[src/rtl/serial_subtractor_ctrl_pkg.sv]
// rtl/serial_subtractor_ctrl_pkg.sv - shared FSM encodings and default width for the serial subtractor
package serial_subtractor_ctrl_pkg;

   localparam int DEFAULT_WIDTH = 8;

   typedef enum logic [1:0] {
      IDLE = 2'd0,
      RUN  = 2'd1,
      DONE = 2'd2
   } state_t;

endpackage

[src/rtl/full_subtractor.sv]
// rtl/full_subtractor.sv - full subtract cell from two half subtractors and an OR of their borrows
module full_subtractor (
   input  logic a,
   input  logic b,
   input  logic bin,
   output logic d,
   output logic bout
);

   logic d1;
   logic b1;
   logic b2;

   half_subtractor u_hs_ab (
      .a    (a),
      .b    (b),
      .d    (d1),
      .bout (b1)
   );

   half_subtractor u_hs_bin (
      .a    (d1),
      .b    (bin),
      .d    (d),
      .bout (b2)
   );

   assign bout = b1 | b2;

endmodule

[src/rtl/half_subtractor.sv]
// rtl/half_subtractor.sv - single-bit half subtractor: a - b with borrow
module half_subtractor (
   input  logic a,
   input  logic b,
   output logic d,
   output logic bout
);

   assign d    = a ^ b;
   assign bout = ~a & b;

endmodule

[src/rtl/serial_subtractor_ctrl.sv]
// rtl/serial_subtractor_ctrl.sv - bit-serial unsigned subtractor, LSB first, start/done handshake
module serial_subtractor_ctrl
   import serial_subtractor_ctrl_pkg::*;
#(
   parameter int WIDTH = DEFAULT_WIDTH,
   parameter int CNT_W = $clog2(WIDTH)
) (
   input  logic             clk,
   input  logic             reset_n,
   input  logic             start,
   input  logic [WIDTH-1:0] operand_a,
   input  logic [WIDTH-1:0] operand_b,
   output logic             busy,
   output logic             done,
   output logic [WIDTH-1:0] difference,
   output logic             borrow_out,
   output logic             zero
);

   state_t             state;
   state_t             state_next;
   logic [WIDTH-1:0]   a_sh;
   logic [WIDTH-1:0]   b_sh;
   logic [WIDTH-1:0]   r_sh;
   logic [WIDTH-1:0]   r_next;
   logic [CNT_W-1:0]   bit_cnt;
   logic               borrow_q;
   logic               d_bit;
   logic               borrow_next;
   logic               accept;
   logic               last_bit;

   full_subtractor u_cell (
      .a    (a_sh[0]),
      .b    (b_sh[0]),
      .bin  (borrow_q),
      .d    (d_bit),
      .bout (borrow_next)
   );

   assign accept   = (state == IDLE) && start;
   assign last_bit = (state == RUN) && (bit_cnt == CNT_W'(WIDTH - 1));
   // Bits arrive LSB first, so each new bit enters at the MSB and drifts down.
   assign r_next   = {d_bit, r_sh[WIDTH-1:1]};

   always_ff @(posedge clk) begin
      if (!reset_n) begin
         state <= IDLE;
      end else begin
         state <= state_next;
      end
   end

   always_comb begin
      state_next = state;
      busy       = 1'b0;
      done       = 1'b0;
      case (state)
         IDLE: begin
            if (start) begin
               state_next = RUN;
            end
         end
         RUN: begin
            busy = 1'b1;
            if (last_bit) begin
               state_next = DONE;
            end
         end
         DONE: begin
            busy       = 1'b1;
            done       = 1'b1;
            state_next = IDLE;
         end
         default: begin
            state_next = IDLE;
         end
      endcase
   end

   always_ff @(posedge clk) begin
      if (!reset_n) begin
         a_sh       <= '0;
         b_sh       <= '0;
         r_sh       <= '0;
         bit_cnt    <= '0;
         borrow_q   <= 1'b0;
         difference <= '0;
         borrow_out <= 1'b0;
         zero       <= 1'b0;
      end else if (accept) begin
         a_sh     <= operand_a;
         b_sh     <= operand_b;
         r_sh     <= '0;
         bit_cnt  <= '0;
         borrow_q <= 1'b0;
      end else if (state == RUN) begin
         a_sh     <= a_sh >> 1;
         b_sh     <= b_sh >> 1;
         r_sh     <= r_next;
         borrow_q <= borrow_next;
         if (last_bit) begin
            // Counter parks at zero instead of running past WIDTH-1.
            bit_cnt    <= '0;
            difference <= r_next;
            borrow_out <= borrow_next;
            zero       <= (r_next == '0);
         end else begin
            bit_cnt <= bit_cnt + CNT_W'(1);
         end
      end
   end

endmodule

[config.mk]
export PLATFORM = ihp-sg13g2
export DESIGN_NAME = serial_subtractor_ctrl
export DESIGN_NICKNAME = d
export VERILOG_FILES = /design/src/rtl/serial_subtractor_ctrl_pkg.sv /design/src/rtl/full_subtractor.sv /design/src/rtl/half_subtractor.sv /design/src/rtl/serial_subtractor_ctrl.sv
export SDC_FILE = /design/constraint.sdc
export NUM_CORES = 1
export LEC_CHECK = 0
export BUFFER_PORTS_ARGS = -buffer_cell sg13g2_buf_2
export CAP_MARGIN = 20
export CORE_UTILIZATION = 50
export DETAILED_ROUTE_END_ITERATION = 8
export PLACE_DENSITY = 0.73
export SKIP_LAST_GASP = 1
export SLEW_MARGIN = 30
export SYNTH_ARGS = -nofsm -noshare
export SYNTH_HDL_FRONTEND = slang
export SYNTH_SLANG_ARGS = --single-unit
export TNS_END_PERCENT = 20
[constraint.sdc]
create_clock -name clk -period 1.6 [get_ports clk]
set_input_delay 0.4 -clock clk [delete_from_list [all_inputs] [get_ports clk]]
set_output_delay 0.4 -clock clk [all_outputs]
set_load 0.01 [all_outputs]
; Word level (Yosys, flattened, before mapping)
; Cells that the tools add are included.
[totals]
register_bits = 40
wordCells = 43
[op_classes]
add_sub_neg = 1
eq_ne = 5
muxes = 10
bitwise_logic = 9
reduce_logical = 9
[ops]
columns = operator, count
row1 = 8-bit two-way mux, 4
row2 = 8-bit logical NOT, 1
row3 = 2-bit two-way mux, 2
row4 = 2-bit != test (second input constant), 2
row5 = 1-bit inverter, 4
row6 = 2-bit case mux with 2 select lines, 1
row7 = 2-bit OR reduction, 2
row8 = 3-bit by 1-bit adder with 3-bit output (second input constant), 1
row9 = 3-bit == test (second input constant), 1
row10 = 3-bit two-way mux, 1
row11 = 3-bit AND reduction, 1
row12 = 1-bit bitwise AND, 2
row13 = 2-bit by 1-bit == test with 1-bit output (second input constant), 1
row14 = 2-bit == test (second input constant), 1
row15 = 1-bit logical AND, 2
row16 = 2-bit logical NOT, 1
row17 = 1-bit two-way mux, 2
row18 = 2-bit AND reduction, 1
row19 = 2-bit nonzero test, 1
row20 = 1-bit bitwise XOR, 2
row21 = 1-bit bitwise OR, 1

; Longest topological paths before layout
; Gate-level depths: netlist of the first run.
[logic_depth]
ltp_word = 4
depth_mapped = 6
ltp_nobuf = 4

; Cells and area by module
; From an unflattened synthesis of the first run, not the netlist that was laid out.
[hier_totals]
hier_cells = 206
area_unflattened_um2 = 3429.1
[modules_own_cells]
columns = module, n_inst, cells_per_inst, area_each_um2, seq_area_each_um2
row1 = serial_subtractor_ctrl, 1, 201, 3372.9, 1910.6
row2 = half_subtractor, 2, 2, 23.6, 0.0
row3 = full_subtractor, 1, 1, 9.1, 0.0

; Worst setup path after synthesis of the first run
; No wires, ideal clock.
[synth_path]
path_kind = reg-to-output
from = register state[1]
to = output busy
arrival_time_ps = 588
required_time_ps = 1200
path_slack_ps = 612
stages_incl_launch_ff = 4
path_buffers = 1
path_cell_list = dfrbpq_1 > nand2b_1 > buf_1 > nand2b_1
[synth_via]
elab_chain_len = 3
word_cells_on_any_way = 4
[synth_rtl]
columns = element, line_no
row1 = start: declaration, serial_subtractor_ctrl.sv:20  ; state_t state;
row2 = start signal: assignment, serial_subtractor_ctrl.sv:50  ; state <= state_next;
row3 = 2-bit by 1-bit == test with 1-bit output or 2-bit == test (tied branches), serial_subtractor_ctrl.sv:58  ; case (state)
row4 = 2-bit OR reduction (no source line) (*), n/a
row5 = 1-bit two-way mux (*), serial_subtractor_ctrl.sv:58
row6 = end: declaration, serial_subtractor_ctrl.sv:13  ; output logic busy,
; Mark *: on every way between the ends. The rest lies on a longest branch, timed or not.

; Worst setup path after layout of the first run
; Same ends and word-level chain as after synthesis.

==> results of run 1 <==
[area by class of cell]
cell class | instances | area (um^2)
repair buffers | 45 | 381.0
inverters | 2 | 10.89
multi-input cells | 132 | 1276
clock buffers | 9 | 130.6
fillers | 362 | 2480
flip-flops and latches | 39 | 1911
clock inverters | 1 | 5.443
tie cells | 39 | 283.0
[report_power, final]
part	switching, mW	internal [mW]	total, mW
clock	0.212	0.208	0.420
sequential	0.0156	1.36	1.37
combinational	0.0836	0.0467	0.130
[sequential cells by signal, indices dropped and copies added, names as in the netlist]
| register | flops |
|---|---|
| state | 2 |
| b_sh | 8 |
| borrow_out | 1 |
| r_sh | 7 |
| zero | 1 |
| difference | 8 |
| bit_cnt | 3 |
| borrow_q | 1 |
| a_sh | 8 |
[critical path, cell delays in order, from the launching register on]
cell and delay [ps]:
dfrbpq_1 210, nand2b_1 210, nand2b_1 90, buf_2 100
[final timing paths]
check / start / endpoint / slack (ps) / cells after the start
worst max register to register: state[0] / a_sh[4] / 460 / 5
worst min-delay path: b_sh[3] / b_sh[3] / 300 / 2
worst max-delay path: state[1] / busy / 380 / 3
worst min register to register: b_sh[3] / b_sh[3] / 300 / 2
[cells by family after synthesis]
| group | count (synthesis) |
|---|---|
| AOI/OAI and AO/OA | 59 |
| xor gates and xnor gates | 5 |
| buffers and inverters | 15 |
| DFF | 39 |
| other | 1 |
| and+or+nand+nor | 68 |
[routing by layer]
metal	track usage	wire, um	up-vias	share of wire
Metal1	-	-	799	-
Metal2	0.1559	3161	614	0.57
Metal3	0.08549	2348	6	0.42
Metal4	0	17	0	0.0031
Metal5	0	0	-	0
[layout by cell type, fill, tap and decap left out]
master / count
nand2_2: 10
xnor2_1: 2
dfrbpq_1: 39
nor2b_1: 3
nand4_1: 1
xor2_1: 3
nor3_1: 2
inv_1: 3
tiehi: 39
a21oi_2: 11
and2_1: 2
nor2_1: 5
a21oi_1: 22
nor4_1: 2
o21ai_1: 11
a22oi_1: 15
nor2_2: 2
nand2_1: 32
nor2b_2: 1
buf_4: 9
nand2b_1: 4
buf_2: 30
buf_1: 15
nand3_1: 4
[cells in the mapped netlist (all sizes together)]
| master | number | area [um^2] |
|---|---|---|
| nor3 | 2 | 18.14 |
| a22oi | 15 | 162.7 |
| and2 | 2 | 18.14 |
| nand3 | 4 | 36.29 |
| xor2 | 3 | 43.55 |
| o21ai | 11 | 99.79 |
| nand4 | 1 | 10.89 |
| dfrbpq | 39 | 1911 |
| nand2b | 4 | 36.29 |
| nor2 | 7 | 58.06 |
| nor2b | 4 | 39.92 |
| inv | 2 | 10.89 |
| nand2 | 42 | 341.1 |
| buf | 13 | 179.6 |
| tiehi | 1 | 7.258 |
| xnor2 | 2 | 29.03 |
| a21oi | 33 | 359.3 |
| nor4 | 2 | 21.77 |
[per-stage QoR]
stage / instance area, um^2 / setup WS [ps] / hold WS, ps / utilization / power (mW)
after floorplan: 3660 / 612.0 / 278.8 / - / 1.488
after global placement: 3861 / 422.3 / 289.2 / 0.5961 / 1.514
after detailed placement: 3861 / 395.1 / 290.5 / 0.5961 / 1.516
after CTS: 3997 / 382.1 / 303.0 / 0.6171 / 1.930
after global routing: 3997 / 312.6 / 312.4 / 0.6171 / 1.989
final: 3997 / 382.3 / 303.1 / 0.6171 / 1.921
==> results.txt, run 1 <==
For the number of diodes added for antenna fixing, the log shows 0. The cell count after synthesis is 187, and the number of buffers between clock root and the deepest sink is 2. The run finished with clean final reports.

The total number of yosys warnings is 1, and the number of placement rows is 21. Post-CTS repair changed the size of 0 cells. The tools report the number of max-fanout violations in the final report as 0.

Routability-driven placement finished with a final weighted congestion of 0.4715. For the final routed database, the setup TNS stands at 0 ps. The mean routed wirelength per cell came out at 20.70 um. The floorplan step set the die width to 117.3 um. The cell at the root of the clock tree is buf_4.

The maximum fanout along the worst path came out at 5. The worst setup path is launched from a flop. For the area of the die, the log shows 13750 um^2. Setup repair after global routing left no endpoint under its margin.

After global routing the overflow that remains totals 0. The sort of element at the end of the critical path is an output port. Setup violations remaining at the end of the flow were counted as 0.

The clock drives 39 sinks. The ratio of routed vias to standard cells was 5.315. For the hold buffer count at CTS, the log shows 0. The tools report the number of instances in the placed design as 257.

Synthesized-area fraction occupied by ao, oa, aoi and oai cells: 0.1838. 31 I/O pins were placed. TritonCTS built the clock tree. After detailed routing, the number of remaining DRC violations is 0. Clock latency on the worst-skew pair, taken at its later pin, is 220 ps. The detailed router placed 1419 vias in this run.

For the starting density of the core, the log shows 0.5224. Largest family of logic cells by synthesized area: compound AO/OA/AOI/OAI gates. The via count of the first global-routing pass is 1474, and the overall track demand over capacity in global routing is 0.05808.

After detailed routing, the total wire length is 5.527 mm. The logs give 25 for the number of distinct library cells after synthesis and 0.5647 for the sequential share of the synthesized area. For this design the static power due to leakage is 167.6 nW. The half-perimeter wire length after detailed placement is 4.315 mm, and the wire length of the first global-routing pass is 8.748 mm. The cell area that synthesis handed to floorplanning was 3384 um^2.

In this run, synthesis produced a sequential element count of 39. Across the VDD grid, the largest voltage drop is 0.002359 V. The run gives 3 as the maximum level of the CTS H-tree. The tools report the largest net degree at the start of global routing as 9. TritonCTS created 9 clock buffers.

The total area inside the core boundary comes to 6477 um^2. The run gives 51 as the number of design-rule violations left by the first detailed-router iteration. In this run the worst hold path is classified as reg2reg.

The length of the first detailed-routing pass in iterations was 4; the post-synthesis share of cell area spent on and, or, nand and nor gates was 0.1716. After synthesis, the mean cell area works out to 18.10 um^2. The number of antenna violations at the first check in global routing was 0; the transition time of the tightest slew-check pin was 253.4 ps.

The xor/xnor share of the synthesized area was 0.02145; the data required time of the critical path was 1200 ps. The count of final hold-check violations is 0, and the max-slew violation count is 0. Tap insertion was completed with 0 tapcells. The worst setup path is of the reg2out kind.

The count of buffers added on input and output ports is 30. The height of the chip is 117.3 um. The run gives 820 ps as the endpoint arrival time on the critical path. The setup fix buffers added after clock tree synthesis is 0, and the layout-stage area growth over the synthesis result is 18.12%. The time the worst path needs with I/O delays and setup was 1218 ps. After the last flow step, the layout net total stands at 287.

The proportion of synthesized area in mux cells was 0. The total power divided by cell area works out to 480.6 nW/um^2. The normalized max-slew margin is 0.8989. After clock tree synthesis, the clock-pin slew on the worst setup and hold paths is 40 ps.

Number of antenna-violating nets in the routed design: 0. Max-cap violations in this run came to 0. The ratio of cells with drive above 1 in the final layout was 0.2360. The part of the cycle the worst path needs was 0.7610; the count of non-filler cells in the finished layout was 267.

The logs give 3.908 ps for the worst clock skew on the final layout and 821.2 MHz for the highest clock rate.
No activity file was read; power rests on OpenSTA's default activity.
==> run 2: changes to the inputs <==
--- a/config.mk
+++ b/config.mk
@@ -5,11 +5,12 @@
 export SDC_FILE = /design/constraint.sdc
 export NUM_CORES = 1
 export LEC_CHECK = 0
+export ABC_AREA = 1
 export BUFFER_PORTS_ARGS = -buffer_cell sg13g2_buf_2
 export CAP_MARGIN = 20
 export CORE_UTILIZATION = 50
 export DETAILED_ROUTE_END_ITERATION = 8
-export PLACE_DENSITY = 0.73
+export PLACE_DENSITY = 0.74
 export SKIP_LAST_GASP = 1
 export SLEW_MARGIN = 30
 export SYNTH_ARGS = -nofsm -noshare
==> constraint.sdc (replaced) <==
create_clock -name clk -period 1.2 [get_ports clk]
set_input_delay 0.3 -clock clk [delete_from_list [all_inputs] [get_ports clk]]
set_output_delay 0.3 -clock clk [all_outputs]
set_load 0.01 [all_outputs]
==> results.txt, run 2 <==
The logs give 0 (unchanged) for the number of antenna violations at the first check in global routing and 1160 ps (was 820 ps) for the endpoint arrival time on the critical path. The wire length of the first global-routing pass was 8.640 mm (was 8.748 mm); the area of the die was 13140 um^2 (was 13750 um^2). The number of setup violations in the final report is 0 (unchanged), and the number of placement rows is 20 (was 21). The routed design could run at a clock period as short as 1077 ps.

The run gives 0 (unchanged) as the number of antenna-violating nets in the routed design. The sequential share of the synthesized area is 0.6029 (was 0.5647). The run gives 142.0 nW (was 167.6 nW) as the leakage power.

The sort of element at the end of the critical path was a flop (was an output port). The run gives 0.5294 (was 0.5224) as the starting density of the core. The global routing's busiest layer was Metal2 (unchanged). The highest clock rate was 928.5 MHz. The I/O pin count came out at 31 (unchanged). The number of remaining DRC errors came out at 0 (unchanged). Maximum VDD drop: 0.006413 V (was 0.002359 V). Most used cells in the layout excluding fill and tap cells: nand2_1, dfrbpq_1, tiehi (was dfrbpq_1, tiehi, nand2_1).

The post-layout net count is 297 (was 287). For the clock share of power, the log shows 0.218 (about the same). The tools report the total wire length after detailed routing as 5.239 mm (was 5.527 mm). The number of register bits inferred by synthesis works out to 39 (unchanged). Length of the first detailed-routing pass in iterations: 4 (unchanged). The combinational fraction of design power came out at 0.063 (was 0.068). Largest regs: a_sh: 8 flops, b_sh: 8 flops, difference: 8 flops (unchanged). The kind of critical path was reg2reg (was reg2out). For the count of final hold-check violations, the log shows 0 (unchanged).

The total number of yosys warnings is 1 (unchanged). The most used standard cell by instance count after synthesis was nand2_1 (was dfrbpq_1). The number of design-rule violations left by the first detailed-router iteration is 66 (was 51), and the Metal3 global-route usage is 0.09289 (was 0.08549).

The count of cells resized by post-cts repair is 0 (unchanged), and the worst clock skew on the final layout is 4.872 ps (was 3.908 ps). The tools report the via count of the routed design as 1419 (unchanged). The tools report the TritonCTS buffer count as 9 (unchanged). For the setup fix buffers added after clock tree synthesis, the log shows 0 (unchanged).

The layout-stage area growth over the synthesis result works out to 23.18% (was 18.12%). The worst hold margin is 293.2 ps (was 303.1 ps), and the max-slew violation count is 0 (unchanged). The run finished with clean final reports. The ratio of cells with drive above 1 in the final layout came out at 0.1733 (was 0.2360).

Post-synthesis instance area: 3170 um^2 (was 3384 um^2). The largest net degree at the start of global routing came out at 9 (unchanged). The hold buffer count at CTS is 0 (unchanged), and the number of max-fanout violations in the final report is 0 (unchanged).

X dimension of the die: 114.6 um (was 117.3 um). The overall track demand over capacity in global routing is 0.06111 (was 0.05808), and the synthesized area per cell is 16.42 um^2 (was 18.10 um^2). Library cell occupying the most area in the post-synthesis netlist: dfrbpq_1 (unchanged). The ratio of routed vias to standard cells works out to 5.123 (was 5.315). Setup repair after global routing left no endpoint under its margin. The tools report the count of non-filler cells in the finished layout as 277 (was 267). The tools report the sequential fraction of design power as 0.719 (was 0.714).

The filler cell count is 328 (was 362), and the share of the synthesized area in the top cell type is 0.6029 (was 0.5647). The tools report the maximum level of the CTS H-tree as 3 (unchanged). Mean routed wirelength per cell: 18.91 um (was 20.70 um). The global-route Metal4 utilization was 0 (unchanged). The switching share of total power came out at 0.1554 (was 0.1619). The total power divided by cell area is 650.7 nW/um^2 (was 480.6 nW/um^2).

The final weighted congestion in routability-driven placement was 0.4730 (was 0.4715). The switching power of the nets is 0.3949 mW (was 0.3110 mW), and the tapcell count is 0 (unchanged). The cell count after synthesis is 193 (was 187), and the register-to-register setup slack is 120 ps (was 460 ps). The clock-pin slew reported for the worst setup and hold paths after clock tree synthesis is 40 ps (about the same).

The tools report the launching element type of the critical path as a flop (unchanged). The run gives 2 (unchanged) as the number of buffers between clock root and the deepest sink. The tools report the via count of the first global-routing pass as 1484 (was 1474). Most instantiated cells after synthesis: nand2_1, dfrbpq_1, a21oi_1 (was dfrbpq_1, nand2_1, a21oi_1).

The clock sink total is 39 (unchanged). The number of input and output port buffers inserted came out at 30 (unchanged). For the global routing Metal2 resource utilization, the log shows 0.1595 (was 0.1559).

The total global routing overflow was 0 (unchanged). Clock latency at the later pin of the worst-skew pair: 220 ps (about the same). The dominant register cell in the synthesized netlist was dfrbpq_1 (unchanged). The run gives 0 (unchanged) as the max-cap violation count.

The total negative slack for setup checks was 0 ps (unchanged). Most common cell after layout, fill and taps aside: nand2_1. The number of instances in the placed design came out at 267 (was 257). The cell at the root of the clock tree was buf_4 (unchanged).

The part of the cycle the worst path needs was 0.8975; the core area was 5988 um^2 (was 6477 um^2). The cell internal power dissipation was 2.146 mW (was 1.610 mW); the maximum fanout along the worst path was 7 (was 5). The transition time of the tightest slew-check pin came out at 209.3 ps (was 253.4 ps). The half-perimeter wire length after detailed placement was 4.086 mm (was 4.315 mm). The class of the tightest hold or removal check was in2reg (was reg2reg). The normalized max-slew margin was 0.9165 (was 0.8989). Top cells by area, synth: dfrbpq_1, nand2_1, a21oi_1 (unchanged). The run gives 0.6521 (was 0.6171) as the utilization after layout. The number of diodes added for antenna fixing is 0 (unchanged), and the data required time of the critical path is 1280 ps (was 1200 ps). TritonCTS built the clock tree. The number of distinct library cells after synthesis is 19 (was 25), and the height of the chip is 114.6 um (was 117.3 um).
-- run 2: cell count changes in the layout (fill, tap and decap cells not counted), moves of 5 or more --
cell,previous run,this run
nor2_1,5,12
nand3_1,4,9
a21oi_2,11,0
nand2_1,32,42
inv_1,3,18
nand2_2,10,1
-- run 2: layer usage --
metal   vias up  wire length, um
Metal1      803                -
Metal2      603             2977
Metal3       13             2200
Metal4        0               60
Metal5        -                0
-- run 2: critical path, stage by stage, from the launching register on --
cell and delay [ps]:
dfrbpq_1 200, inv_1 60, nor2_2 70, buf_2 130, buf_1 120, buf_1 160
a22oi_1 110, a21oi_1 100
-- run 2: power by group through the flow --
stage	registers (mW)	logic [mW]	clock network (mW)
after floorplan	1.84	0.102	0
after global placement	1.85	0.153	0
after detailed placement	1.85	0.157	0
after CTS	1.83	0.158	0.572
after global routing	1.83	0.184	0.621
final	1.83	0.161	0.554
-- run 2: logic make-up after synthesis --
family | count (synthesis) | share of synthesized area
buffers and inverters | 28 | 0.05496
AOI/OAI and AO/OA | 51 | 0.1567
other | 1 | 0.002290
DFF | 39 | 0.6029
and+or+nand+nor | 74 | 0.1832
-- run 2: path summary, 6_finish.rpt --
kind / from / to / depth (start not counted)
setup / recovery: state[0] / b_sh[2] / 7
hold / removal: operand_a[7] / a_sh[7] / 3
setup reg to reg: state[0] / b_sh[2] / 7
hold reg to reg: difference[1] / difference[1] / 2
-- run 2: through the flow --
step	power (mW)	worst slack [ps]	area, um^2
CTS	2.556	126.9	3905
global placement	1.999	152.7	3769
finish	2.541	123.0	3905
global route	2.631	12.26	3905
floorplan	1.943	264.1	3446
detailed placement	2.004	98.76	3769
-- run 2: layout make-up --
| cell class | instances | area [um^2] | share of cell area |
|---|---|---|---|
| clock buffer | 9 | 130.6 | 0.03346 |
| clock inverter | 1 | 5.443 | 0.001394 |
| inverter | 20 | 114.3 | 0.02928 |
| multi-input combinational | 125 | 1078 | 0.2760 |
| sequential | 39 | 1911 | 0.4893 |
| tie | 39 | 283.0 | 0.07249 |
| timing repair buffer | 44 | 382.8 | 0.09805 |
==> run 3: changes to the inputs <==
--- a/config.mk
+++ b/config.mk
@@ -11,6 +11,7 @@
 export CORE_UTILIZATION = 50
 export DETAILED_ROUTE_END_ITERATION = 8
 export PLACE_DENSITY = 0.74
+export REMOVE_ABC_BUFFERS = 1
 export SKIP_LAST_GASP = 1
 export SLEW_MARGIN = 30
 export SYNTH_ARGS = -nofsm -noshare
==> results.txt, run 3 (synthesized netlist as in run 2, its figures left out) <==
The run finished with clean final reports. The run gives 0 (unchanged) as the number of diodes added for antenna fixing. The number of antenna-violating nets in the routed design came out at 0 (unchanged). The cell at the root of the clock tree is buf_4 (unchanged).

For the hold buffer count at CTS, the log shows 0 (unchanged). The tools report the worst setup path startpoint as state[0] (unchanged). The transition time of the tightest slew-check pin is 210.3 ps (was 209.3 ps), and the normalized max-slew margin is 0.9161 (was 0.9165).

Max-cap violation count: 0 (unchanged). TritonCTS built the clock tree. For the number of remaining DRC errors, the log shows 0 (unchanged).

The register-to-register setup slack is 180 ps (was 120 ps), and the time the worst path needs with I/O delays and setup is 1079 ps (was 1077 ps). The ratio of routed vias to standard cells works out to 5.136 (was 5.123). The tools report the TritonCTS buffer count as 9 (unchanged). The via count of the first global-routing pass was 1543 (was 1484); the via count of the routed design was 1433 (was 1419). The clock latency at the later pin of the worst-skew pair was 220 ps (about the same); the overall track demand over capacity in global routing was 0.06175 (was 0.06111).

The tools report the total non-filler cell area in the finished layout as 3914 um^2 (was 3905 um^2). The routed length on Metal2 was 3.074 mm (was 2.977 mm). The capture instance of the worst register-to-register path is b_sh[0] (was b_sh[2]).

The run gives 329 (was 328) as the filler cell count. Setup repair after global routing left no endpoint under its margin. The starting density of the core is 0.5294 (unchanged), and the amount of wire on Metal4 after detailed routing is 88 um (was 60 um). The worst clock skew on the final layout was 2.673 ps (was 4.872 ps). Most common cell after layout, fill and taps aside: nand2_1 (unchanged). The number of input and output port buffers inserted was 30 (unchanged).

The number of antenna violations at the first check in global routing was 0 (unchanged); the height of the chip was 114.6 um (unchanged). The number of placement rows came out at 20 (unchanged). The mean routed wirelength per cell is 18.90 um (was 18.91 um). The worst min-delay path endpoint was b_sh[7] (was a_sh[7]). For the instance area after placement, the log shows 3756 um^2 (was 3769 um^2). Largest regs: a_sh: 8 flops, b_sh: 8 flops, difference: 8 flops (unchanged). The tools report the total wire length after detailed routing as 5.274 mm (was 5.239 mm). The logs give 279 (was 277) for the count of non-filler cells in the finished layout and 4 (unchanged) for the length of the first detailed-routing pass in iterations. The number of cells traversed by the worst register-to-register path was 6 (was 7). The run gives 0.6536 (was 0.6521) as the utilization after layout. The logs give 0 (unchanged) for the number of setup violations in the final report and 0 (unchanged) for the tapcell count. The largest net degree at the start of global routing was 9 (unchanged); the wire length of the first global-routing pass was 8.733 mm (was 8.640 mm).

For the final weighted congestion in routability-driven placement, the log shows 0.4533 (was 0.4730). The tools report the total global routing overflow as 0 (unchanged). Class of the tightest hold or removal check: in2reg (unchanged). The layout-stage area growth over the synthesis result came out at 23.47% (was 23.18%).

The startpoint of the tightest hold check path is operand_b[7] (was operand_a[7]). The run gives 0 ps (unchanged) as the total negative slack for setup checks. The endpoint arrival time on the critical path was 780 ps (was 1160 ps). For the maximum level of the CTS H-tree, the log shows 3 (unchanged). The run gives 13140 um^2 (unchanged) as the area of the die.

The sort of element at the end of the critical path is an output port (was a flop). The launching element type of the critical path is a flop (unchanged). The kind of critical path was reg2out (was reg2reg). The tools report the data required time of the critical path as 900 ps (was 1280 ps).

The half-perimeter wire length after detailed placement was 4.043 mm (was 4.086 mm). The clock-pin slew reported for the worst setup and hold paths after clock tree synthesis was 40 ps (about the same); the number of instances in the placed design was 266 (was 267). For the count of cells resized by post-cts repair, the log shows 0 (unchanged). The beginning of the worst register-to-register path is state[0] (unchanged). Number of max-fanout violations in the final report: 0 (unchanged). The logs give 0 (unchanged) for the count of final hold-check violations and 5988 um^2 (unchanged) for the core area. The run gives 31 (unchanged) as the I/O pin count. Length of routed Metal3 wiring: 2.111 mm (was 2.200 mm).

The post-layout net count is 299 (was 297). The maximum fanout along the worst path was 6 (was 7); the number of design-rule violations left by the first detailed-router iteration was 44 (was 66). The total power divided by cell area was 647.5 nW/um^2 (was 650.7 nW/um^2); the x dimension of the die was 114.6 um (unchanged). Most used cells in the layout excluding fill and tap cells: nand2_1, dfrbpq_1, tiehi (unchanged). The logs give 0.004360 V (was 0.006413 V) for the maximum VDD drop and 0 (unchanged) for the max-slew violation count. The ratio of cells with drive above 1 in the final layout was 0.1720 (was 0.1733); the part of the cycle the worst path needs was 0.8990 (was 0.8975). The number of buffers between clock root and the deepest sink was 2 (unchanged).

The worst hold path cell count was 3 (unchanged); the clock sink total was 39 (unchanged). The highest clock rate was 927.0 MHz (was 928.5 MHz); the leakage power was 140.8 nW (was 142.0 nW).
[run 3: critical path: stages (launching register included)]
cell and delay [ps]:
dfrbpq_1 190, inv_1 50, nor2_2 100, inv_2 80, nand2b_1 60, buf_2 90
[run 3: cell type report]
type	instances	area, um^2	share of cell area
clock inverters	1	5.443	0.001391
multi-input cells	125	1078	0.2754
repair buffers	46	391.9	0.1001
inverters	20	114.3	0.02921
clock buffers	9	130.6	0.03338
flip-flops and latches	39	1911	0.4882
tie cells	39	283.0	0.07232
[run 3: worst max path at each step]
| stage | endpoint | cells after the start |
|---|---|---|
| floorplan | zero | 8 |
| global placement | b_sh[0] | 7 |
| detailed placement | a_sh[2] | 7 |
| CTS | busy | 5 |
| global route | busy | 5 |
| finish | busy | 5 |
[run 3: metrics by stage]
stage                     setup WS (ps)  power (mW)  hold slack [ps]
after detailed placement          110.5       1.999            287.7
final                             121.3       2.534            285.8
after global routing              26.58       2.628            268.5
after floorplan                   10.15       1.934            274.6
after CTS                         79.97       2.547            278.1
after global placement            169.2       1.996            284.7
[run 3: report_power, final]
group          internal (mW)  switching, mW
registers               1.81         0.0151
logic                 0.0578          0.101
clock network          0.277          0.273
total                   2.15          0.389
[run 3: repair_timing]
item | CTS | global route
setup buffers | 0 | 3
hold endpoints to repair | 0 | 0
setup endpoints to repair | 0 | 1
[run 3: routing by layer]
layer | track usage | share of wire
Metal5 | 0 | 0
Metal4 | 0 | 0.017
Metal3 | 0.08978 | 0.40
Metal2 | 0.1665 | 0.58
